**src/rtl/io_pkg.sv**
```systemverilog
// rtl/io_pkg.sv - I/O register map constants shared by the io_ctrl slice
package io_pkg;

  // Lowest address bit of the I/O window; any set bit at or above it selects I/O
  localparam int IO_WIN_LSB = 13;

  localparam logic [15:0] IO_KDATA = 16'hFFF0;
  localparam logic [15:0] IO_SDATA = 16'hFFF2;
  localparam logic [15:0] IO_KSTAT = 16'hFFF4;
  localparam logic [15:0] IO_SSTAT = 16'hFFF6;
  localparam logic [15:0] IO_HEX   = 16'hFFF8;
  localparam logic [15:0] IO_LEDR  = 16'hFFFA;
  localparam logic [15:0] IO_LEDG  = 16'hFFFC;

  // Returned for anything that is not a mapped I/O register
  localparam logic [15:0] IO_DEAD  = 16'hDEAD;

  localparam int NUM_KEYS = 4;
  localparam int NUM_SWS  = 10;

endpackage

```
**src/rtl/io_ctrl_if.sv**
```systemverilog
// rtl/io_ctrl_if.sv - processor data-memory bus as seen by the I/O block
interface io_ctrl_if #(
  parameter int DBITS = 16
);
  logic [DBITS-1:0] addr;
  logic [DBITS-1:0] din;
  logic             we;
  logic [DBITS-1:0] dout;
  logic             iosel;

  modport master (output addr, output din, output we, input dout, input iosel);
  modport slave  (input addr, input din, input we, output dout, output iosel);
endinterface

```
**src/rtl/io_debounce.sv**
```systemverilog
// rtl/io_debounce.sv - one-bit 2-flop synchronizer followed by a stability counter
module io_debounce #(
  parameter int   DEB_CYCLES = 50000,
  parameter logic RST_VAL    = 1'b0
) (
  input  logic clk,
  input  logic rst,
  input  logic raw,
  output logic level,
  output logic change
);
  localparam int CW = $clog2(DEB_CYCLES + 1);

  logic [1:0]    sync_q, sync_d;
  logic [CW-1:0] cnt_q, cnt_d;
  logic          out_q, out_d;

  // Count consecutive cycles the synchronized input disagrees with the output;
  // flip the output on the last one, restart on any agreement
  always_comb begin
    sync_d = {sync_q[0], raw};
    cnt_d  = cnt_q;
    out_d  = out_q;
    change = 1'b0;
    if (sync_q[1] == out_q) begin
      cnt_d = '0;
    end else if (cnt_q >= CW'(DEB_CYCLES - 1)) begin
      out_d  = sync_q[1];
      cnt_d  = '0;
      change = 1'b1;
    end else begin
      cnt_d = cnt_q + CW'(1);
    end
  end

  // Synchronizer, counter and output level registers
  always_ff @(posedge clk or posedge rst) begin
    if (rst) begin
      sync_q <= {2{RST_VAL}};
      cnt_q  <= '0;
      out_q  <= RST_VAL;
    end else begin
      sync_q <= sync_d;
      cnt_q  <= cnt_d;
      out_q  <= out_d;
    end
  end

  assign level = out_q;
endmodule

```
**src/rtl/io_ctrl.sv**
```systemverilog
// rtl/io_ctrl.sv - memory-mapped keys, switches, status, hex display and LED registers
module io_ctrl
  import io_pkg::*;
#(
  parameter int DBITS      = 16,
  parameter int DEB_CYCLES = 50000
) (
  input  logic        clk,
  input  logic        rst,
  io_ctrl_if.slave    bus,
  input  logic [3:0]  key,
  input  logic [9:0]  sw,
  output logic [15:0] hexval,
  output logic [9:0]  ledr,
  output logic [7:0]  ledg
);
  localparam int NIN = NUM_KEYS + NUM_SWS;

  logic [NIN-1:0] raw, deb, chg;
  logic [15:0]    hex_q, hex_d;
  logic [9:0]     ledr_q, ledr_d;
  logic [7:0]     ledg_q, ledg_d;
  logic [3:0]     kstat_q, kstat_d;
  logic [9:0]     sstat_q, sstat_d;
  logic           iosel, wr;
  logic [15:0]    rd_data;

  function automatic logic at(input logic [DBITS-1:0] a, input logic [15:0] r);
    return a == DBITS'(r);
  endfunction

  // Keys occupy bits 3:0 and idle high; switches occupy bits 13:4 and idle low
  assign raw = {sw, key};

  for (genvar i = 0; i < NIN; i++) begin : g_deb
    io_debounce #(
      .DEB_CYCLES (DEB_CYCLES),
      .RST_VAL    ((i < NUM_KEYS) ? 1'b1 : 1'b0)
    ) u_deb (
      .clk    (clk),
      .rst    (rst),
      .raw    (raw[i]),
      .level  (deb[i]),
      .change (chg[i])
    );
  end

  assign iosel     = |bus.addr[DBITS-1:IO_WIN_LSB];
  assign wr        = iosel & bus.we;
  assign bus.iosel = iosel;

  // Register writes and sticky status; a same-cycle set event beats a W1C clear
  always_comb begin
    hex_d   = hex_q;
    ledr_d  = ledr_q;
    ledg_d  = ledg_q;
    kstat_d = kstat_q;
    sstat_d = sstat_q;
    if (wr && at(bus.addr, IO_HEX))   hex_d   = bus.din[15:0];
    if (wr && at(bus.addr, IO_LEDR))  ledr_d  = bus.din[9:0];
    if (wr && at(bus.addr, IO_LEDG))  ledg_d  = bus.din[7:0];
    if (wr && at(bus.addr, IO_KSTAT)) kstat_d = kstat_q & ~bus.din[3:0];
    if (wr && at(bus.addr, IO_SSTAT)) sstat_d = sstat_q & ~bus.din[9:0];
    kstat_d = kstat_d | (chg[3:0] & deb[3:0]);
    sstat_d = sstat_d | chg[NIN-1:NUM_KEYS];
  end

  // Read mux; the value is the pre-write contents of the addressed register
  always_comb begin
    rd_data = IO_DEAD;
    if (iosel) begin
      if (at(bus.addr, IO_KDATA))      rd_data = {12'b0, deb[3:0]};
      else if (at(bus.addr, IO_SDATA)) rd_data = {6'b0, deb[NIN-1:NUM_KEYS]};
      else if (at(bus.addr, IO_KSTAT)) rd_data = {12'b0, kstat_q};
      else if (at(bus.addr, IO_SSTAT)) rd_data = {6'b0, sstat_q};
      else if (at(bus.addr, IO_HEX))   rd_data = hex_q;
      else if (at(bus.addr, IO_LEDR))  rd_data = {6'b0, ledr_q};
      else if (at(bus.addr, IO_LEDG))  rd_data = {8'b0, ledg_q};
    end
  end

  assign bus.dout = DBITS'(rd_data);

  // Output and status registers
  always_ff @(posedge clk or posedge rst) begin
    if (rst) begin
      hex_q   <= '0;
      ledr_q  <= '0;
      ledg_q  <= '0;
      kstat_q <= '0;
      sstat_q <= '0;
    end else begin
      hex_q   <= hex_d;
      ledr_q  <= ledr_d;
      ledg_q  <= ledg_d;
      kstat_q <= kstat_d;
      sstat_q <= sstat_d;
    end
  end

  assign hexval = hex_q;
  assign ledr   = ledr_q;
  assign ledg   = ledg_q;
endmodule

```
**src/flat_wrapper.sv**
```systemverilog
// flat-port wrapper written by rule: the top's interface ports become plain ports
module io_ctrl_flat import io_pkg::*;
#(
  parameter int DBITS      = 16,
  parameter int DEB_CYCLES = 50000
)
  (clk, rst, key, sw, hexval, ledr, ledg, bus_addr, bus_din, bus_we, bus_dout, bus_iosel);
  io_ctrl_if #(.DBITS(DBITS)) bus_i ();
  input  logic clk;
  input  logic rst;
  input  logic [3:0] key;
  input  logic [9:0] sw;
  output logic [15:0] hexval;
  output logic [9:0] ledr;
  output logic [7:0] ledg;
  input wire logic [$bits(bus_i.addr)-1:0] bus_addr;
  input wire logic [$bits(bus_i.din)-1:0] bus_din;
  input wire logic [$bits(bus_i.we)-1:0] bus_we;
  output wire logic [$bits(bus_i.dout)-1:0] bus_dout;
  output wire logic [$bits(bus_i.iosel)-1:0] bus_iosel;
  assign bus_i.addr = bus_addr;
  assign bus_i.din = bus_din;
  assign bus_i.we = bus_we;
  assign bus_dout = bus_i.dout;
  assign bus_iosel = bus_i.iosel;
  io_ctrl #(.DBITS(DBITS), .DEB_CYCLES(DEB_CYCLES)) u_core (.clk(clk), .rst(rst), .bus(bus_i), .key(key), .sw(sw), .hexval(hexval), .ledr(ledr), .ledg(ledg));
endmodule
```
**config.mk**
```make
export PLATFORM = ihp-sg13g2
export DESIGN_NAME = io_ctrl_flat
export DESIGN_NICKNAME = d
export VERILOG_FILES = /design/src/rtl/io_pkg.sv /design/src/rtl/io_ctrl_if.sv /design/src/rtl/io_debounce.sv /design/src/rtl/io_ctrl.sv /design/src/flat_wrapper.sv
export SDC_FILE = /design/constraint.sdc
export NUM_CORES = 1
export LEC_CHECK = 0
export BUFFER_PORTS_ARGS = -buffer_cell sg13g2_buf_2
export CAP_MARGIN = 40
export CORE_AREA = 18 18 354 357
export DETAILED_ROUTE_END_ITERATION = 6
export DIE_AREA = 0 0 372 375
export PLACE_DENSITY = 0.47
export SETUP_SLACK_MARGIN = 0.5
export SLEW_MARGIN = 0
export SYNTH_ARGS = -nofsm -noshare
export SYNTH_HDL_FRONTEND = slang
export SYNTH_SLANG_ARGS = --single-unit
```
**constraint.sdc**
```tcl
create_clock -name clk -period 8.95 [get_ports clk]
set_input_delay 0 -clock clk [delete_from_list [all_inputs] [get_ports clk]]
set_output_delay 0 -clock clk [all_outputs]
set_load 0.05 [all_outputs]
```
==> results of run 1 <==
power groups by stage:
stage	Sequential, mW	Combinational (mW)	Clock, mW
6_report	1.93	0.0794	1.23
2_1_floorplan	1.97	0.0458	0
3_5_place_dp	1.94	0.0715	0
4_1_cts	1.92	0.0810	1.26
5_1_grt	1.93	0.0892	1.31
3_3_place_gp	1.94	0.0705	0
tightest hold or removal path, cell delays in order:
cell,delay (ns)
buf_2,0.06
inv_1,0.06
nor4_2,0.09
nand2_1,0.05
a21o_1,0.10
worst paths after layout:
check	cells past startpoint	slack, ns	startpoint	endpoint
worst max-delay path	11	6.91	rst	u_core.g_deb[5].u_deb.cnt_q[8]
worst min-delay path	5	0.14	bus_we	u_core.kstat_q[3]
worst max register to register	7	7.35	u_core.g_deb[8].u_deb.cnt_q[0]	u_core.g_deb[8].u_deb.cnt_q[2]
worst min register to register	0	0.19	u_core.g_deb[12].u_deb.sync_q[0]	u_core.g_deb[12].u_deb.sync_q[1]
max in group clk	7	7.27	bus_addr[15]	bus_dout[0]
min in group asynchronous	3	0.40	rst	u_core.g_deb[9].u_deb.sync_q[0]
through the flow:
step,cell area (um^2),worst slack [ns],util (%),hold WS [ns],cells
2_1_floorplan,26900,3.45,-,0.0322,1449
3_3_place_gp,27800,6.99,24.6,0.0932,1578
3_5_place_dp,27800,6.93,24.6,0.0927,1578
4_1_cts,30600,6.86,27.1,0.107,1659
5_1_grt,30600,6.74,27.1,0.122,1659
6_report,30600,6.91,27.1,0.140,1659
cell type report:
cell class / instances / share of cell area, %
Timing Repair Buffer: 221 / 6.75
Multi-Input combinational cell: 990 / 34.0
Clock buffer: 50 / 7.42
Inverter: 84 / 1.50
Sequential cell: 314 / 50.3
registers in the layout, summed over array words and instances, names as in the netlist:
signal                     flops
u_core.sstat_q                10
u_core.ledr                   10
u_core.ledg                    8
u_core.kstat_q                 4
u_core.hexval                 16
u_core.g_deb.u_deb.sync_q     28
u_core.g_deb.u_deb.level      14
u_core.g_deb.u_deb.cnt_q     224
Yosys cell counts, drive strengths merged (6+ instances only):
cell    number  area (um^2)
a21o        11          140
a21oi       52          472
a221oi       6         87.1
a22oi        8         86.8
and4        10          145
buf         61          619
dfrbpq     314        15400
inv         84          457
mux2        44          798
nand2      125          925
nand2b      29          263
nand3       34          308
nand4       51          555
nor2       255         1860
nor3        33          299
nor4        35          555
o21ai       53          481
or2         19          172
xnor2      105         1520
xor2       105         1520
cell families (layout without fill, tap and decap cells):
kind of cell	after synthesis	after routing	synth area share (%)
AO/OA/AOI/OAI	130	130	4.71
multiplexers	45	45	3.11
XOR/XNOR	210	210	11.4
buffers and inverters	145	355	4.01
AND/OR/NAND/NOR	605	605	19.5
flip-flops	314	314	57.3
layer usage:
layer,up-vias,GRT usage [%],wire length (um)
Metal5,-,0,0
Metal4,0,0,176
Metal3,34,8.43,24600
Metal2,4479,9.72,23700
Metal1,5447,-,-
cell usage in the layout (no fill, tap or decap):
cell           synthesis  final
a21o_1                11     11
a21oi_1               52     52
a221oi_1               6      6
a22oi_1                8      8
and2_1                 4      4
and4_1                10     10
buf_1                 18     91
buf_16                 0     50
buf_2                 30     99
dfrbpq_1             314    314
dlygate4sd3_1          0     31
inv_1                 84     84
mux2_1                44     44
mux4_1                 1      1
nand2_1              120    120
nand2_2                5      5
nand2b_1              29     29
nand3_1               34     34
nand3b_1               3      3
nand4_1               51     51
nor2_1               253    253
nor2_2                 2      2
nor2b_1                2      2
nor3_1                33     33
nor4_1                19     19
nor4_2                16     16
o21ai_1               53     53
or2_1                 19     19
or3_1                  1      1
or4_1                  4      4
xnor2_1              105    105
xor2_1               105    105
==> flow_summary.json, run 1 <==
{
  "diodes": 0,
  "clockBufferDepth": 3,
  "drt_pre_antenna_iters": 4,
  "numPortBuffers": 99,
  "syn-instance-count": 1449,
  "routedWlPerCell_um": 29.2,
  "maxSlewHeadroom_pct": 58.9,
  "seq_power_share_pct": 59.4,
  "vias": 9960,
  "fin_crit_ns": 2.04,
  "hold_class": "in2reg",
  "insertion_delay_ns": 0.27,
  "path_clk_slew_ns": 0.02,
  "well_tap_count": 0,
  "status": "completed",
  "first_global_vias": 10800,
  "postCtsHoldBufs": 31,
  "leakage_nw": 5300,
  "drt_iter0_markers": 375,
  "power_frac_comb_pct": 2.4,
  "rsz0062_at_grt": "false",
  "htree_num_levels": 3,
  "gr-usage-all-layers_pct": 4.52,
  "path_delay_family": "buffers and inverters",
  "cts-root-buf": "buf_16",
  "worstSetupEndpointType": "asynchronous set/reset pin",
  "antenna_found_initial": 0,
  "post-cts-setup-buffer-count": 0,
  "syn_area_per_cell_um2": 18.5,
  "fin_worst_skew_ns": 0.00697,
  "p_int_mw": 2.76,
  "grt.overflow.total": 0,
  "finalSetupTns_ns": 0,
  "setup_violations": 0,
  "grt_max_degree": 9,
  "gp_congestion": 0.490,
  "cp.required_ns": 9.07,
  "fill_cells": 7529,
  "cp.buffers_inverters": 11,
  "drcViolationCount": 0,
  "drtAntennaViolNets": 0,
  "dieArea_mm2": 0.140,
  "mappedNetlistArea_mm2": 0.0269,
  "dp_hpwl_um": 37300,
  "netSwitchingFraction_pct": 14.8,
  "worst-setup-path-type": "in2async",
  "cts.sinks": 314,
  "routed_via_density": 6.00,
  "clkPwrFrac_pct": 38.1,
  "arrival_ns": 2.16,
  "report.final.slew_viol_count": 0,
  "multiInputGateArea_mm2": 0.0104,
  "core_mm2": 0.113,
  "slowest_stage": "dlygate4sd3_1",
  "maxCapViolCount": 0,
  "synth-seq-area-share_pct": 57.3,
  "drive_gt1_share_pct": 10.4,
  "dieWidth_um": 372,
  "register_area_mm2": 0.0154,
  "ioPinCount": 100,
  "numCtsBuffers": 49,
  "syn-num-nets": 1498,
  "drv_fanout": 0,
  "powerDensity_mw_per_mm2": 106,
  "nets": 1709,
  "synth_warnings": 1,
  "power_mw": 3.24,
  "crit_fanout": 7,
  "ys_ff_latch": 314,
  "cp_slowest_stage_delay_ns": 0.36,
  "ys_types": 32,
  "fmax_mhz": 490,
  "drt_wl_total_um": 48500,
  "initial_utilization_pct": 23.8,
  "hold_viol": 0,
  "p_sw_mw": 0.478,
  "cts_tree": "built",
  "cp-start-kind": "primary input",
  "post-route-period-util_pct": 22.8,
  "tightest_slew_ns": 1.03,
  "crit_top_cell": "buf_1",
  "postCtsResizedCells": 0,
  "vdd_drop_max_v": 0.00207,
  "grt_pass1_wl_um": 74900,
  "syn_to_final_growth_pct": 13.8,
  "die_h_um": 375,
  "synthFlopType": "dfrbpq_1",
  "rows": 89,
  "cp_cell_sequence": "dlygate4sd3_1 -> buf_2 -> inv_1 -> buf_1 -> buf_1 -> buf_1 -> buf_1 -> buf_1 -> buf_1 -> buf_1 -> buf_1"
}
No activity file was read; power rests on OpenSTA's default activity.
==> run 2, diff against run 1 <==
==> constraint.sdc (replaced) <==
create_clock -name clk -period 2.05 [get_ports clk]
set_input_delay 0 -clock clk [delete_from_list [all_inputs] [get_ports clk]]
set_output_delay 0 -clock clk [all_outputs]
set_load 0.05 [all_outputs]
==> run 2 against run 1 <==
Sequential cell count unchanged. Clock-buffer cell count unchanged. Cell count increased by 2.2%. Sequential share of layout area decreased by 0.62 points. Non-clock buffer count increased by 37. Setup slack got worse by 6.3 ns.
==> flow_summary.json, run 2 (synthesis gave the netlist of run 1 again) <==
{
  "status": "completed",
  "clockBufferDepth": 3,
  "drtAntennaViolNets": 0,
  "rsz0062_at_grt": "false",
  "post-route-period-util_pct": 70.8,
  "arrival_ns": 1.45,
  "wl_metal4_um": 358,
  "cp_cell_sequence": "buf_2 -> buf_1 -> buf_1 -> or2_1 -> nor4_2 -> buf_4 -> a221oi_1 -> a221oi_1 -> a21o_1 -> buf_2",
  "fill_cells": 7469,
  "antenna_found_initial": 0,
  "core_mm2": 0.113,
  "wl_metal3_um": 25700,
  "register_area_mm2": 0.0154,
  "dpl.cell_count": 1594,
  "syn_to_final_growth_pct": 15.3,
  "numPortBuffers": 99,
  "hold_viol": 0,
  "cts-root-buf": "buf_16",
  "fmax_mhz": 689,
  "powerDensity_mw_per_mm2": 457,
  "maxCapViolCount": 0,
  "drt_pre_antenna_iters": 4,
  "maxSlewHeadroom_pct": 82.8,
  "final_util_pct": 27.4,
  "first_global_vias": 11100,
  "ioPinCount": 100,
  "fin_ws_ns": 0.598,
  "vdd_drop_max_v": 0.0139,
  "die_h_um": 375,
  "setup_violations": 0,
  "tightest_slew_ns": 0.431,
  "hold_class": "in2async",
  "drt_wl_total_um": 50000,
  "post-place-ws_ns": 0.335,
  "cp.required_ns": 2.05,
  "dieArea_mm2": 0.140,
  "drt_iter0_markers": 398,
  "slowest_stage": "or2_1",
  "dp_hpwl_um": 38400,
  "initial_utilization_pct": 23.8,
  "finalSetupTns_ns": 0,
  "worst-setup-path-type": "in2out",
  "final_cell_mix": "dfrbpq_1 (314), nor2_1 (253), nand2_1 (120), buf_1 (114), buf_2 (108)",
  "nets": 1746,
  "drive_gt1_share_pct": 11.3,
  "report.final.slew_viol_count": 0,
  "grt.overflow.total": 0,
  "grt_max_degree": 9,
  "diodes": 0,
  "cp_slowest_stage_delay_ns": 0.19,
  "numCtsBuffers": 49,
  "grt_pass1_wl_um": 76700,
  "dieWidth_um": 372,
  "drv_fanout": 0,
  "wl_metal2_um": 23700,
  "top_layer": "Metal5",
  "multiInputGateArea_mm2": 0.0104,
  "fin_worst_skew_ns": 0.00981,
  "largest_reg_flops": 224,
  "power_mw": 14.1,
  "fin_crit_ns": 1.45,
  "cts_tree": "built",
  "cp-start-kind": "primary input",
  "leakage_nw": 5290,
  "fin_cells": 1696,
  "routed_via_density": 6.07,
  "mostFrequentLayoutCell": "dfrbpq_1",
  "path_clk_slew_ns": 0.02,
  "htree_num_levels": 3,
  "gr-usage-all-layers_pct": 4.65,
  "vias": 10300,
  "largest-register": "u_core.g_deb.u_deb.cnt_q",
  "insertion_delay_ns": 0.28,
  "crit_fanout": 7,
  "worstSetupEndpointType": "output pin",
  "cts.sinks": 314,
  "rows": 89,
  "well_tap_count": 0,
  "gp_congestion": 0.508,
  "routedWlPerCell_um": 29.5,
  "drcViolationCount": 0
}
-- run 2: cell types whose count changed in the layout (fill, tap and decap cells not counted), moves of 2 or more --
cell    previous run  this run
buf_1             91       114
buf_8              0         2
buf_2             99       108
nor4_1            19        17
buf_4              0         4
nor4_2            16        18
-- run 2: through the flow --
| stage | cell area [um^2] | hold WS [ns] |
|---|---|---|
| 2_1_floorplan | 26900 | 0.0322 |
| 3_3_place_gp | 27900 | 0.0930 |
| 3_5_place_dp | 27900 | 0.0930 |
| 4_1_cts | 30700 | 0.0748 |
| 5_1_grt | 31000 | 0.0543 |
| 6_report | 31000 | 0.0949 |
-- run 2: routing by layer --
| metal | global-route usage [%] | vias to the layer above |
|---|---|---|
| Metal1 | - | 5528 |
| Metal2 | 9.70 | 4686 |
| Metal3 | 8.85 | 82 |
| Metal4 | 0.0149 | 6 |
| Metal5 | 0.0489 | - |
-- run 2: final cells by class --
cell class              instances  share of cell area, %
multi-input cells             990                   33.7
flip-flops and latches        314                   49.7
repair buffers                258                   7.76
clock buffers                  50                   7.33
inverters                      84                   1.52
-- run 2: power breakdown --
group          total (mW)  switching [mW]  internal [mW]
clock                5.37            1.82           3.55
combinational       0.362           0.221          0.140
sequential           8.41          0.0559           8.35
total                14.1            2.10           12.0
-- run 2: critical path, delay by kind of cell --
kind | cells | cell delay (ns)
and+or+nand+nor | 2 | 0.36
buffers and inverters | 5 | 0.73
AOI/OAI and AO/OA | 3 | 0.35
-- run 2: worst paths after layout --
check                                                 start                          endpoint  slack (ns)  cells after the start
max                                             bus_addr[1]                       bus_dout[3]        0.60                     10
min                                                     rst   u_core.g_deb[12].u_deb.cnt_q[7]        0.09                      3
min in group clk                                      sw[1]   u_core.g_deb[5].u_deb.sync_q[0]        0.19                      2
max in group asynchronous                               rst    u_core.g_deb[1].u_deb.cnt_q[4]        1.31                      5
max reg2reg                 u_core.g_deb[10].u_deb.cnt_q[1]   u_core.g_deb[10].u_deb.cnt_q[8]        0.64                      6
min reg2reg                u_core.g_deb[12].u_deb.sync_q[0]  u_core.g_deb[12].u_deb.sync_q[1]        0.19                      0
-- run 2: timing repair --
item / 4_1_cts / 5_1_grt
endpoints found under the hold margin: 54 / 0
endpoints found under the setup margin: 2 / 42
hold buffers: 30 / 0
setup buffers: 0 / 22
pin swaps: 0 / 8
gates resized for setup: 3 / 3
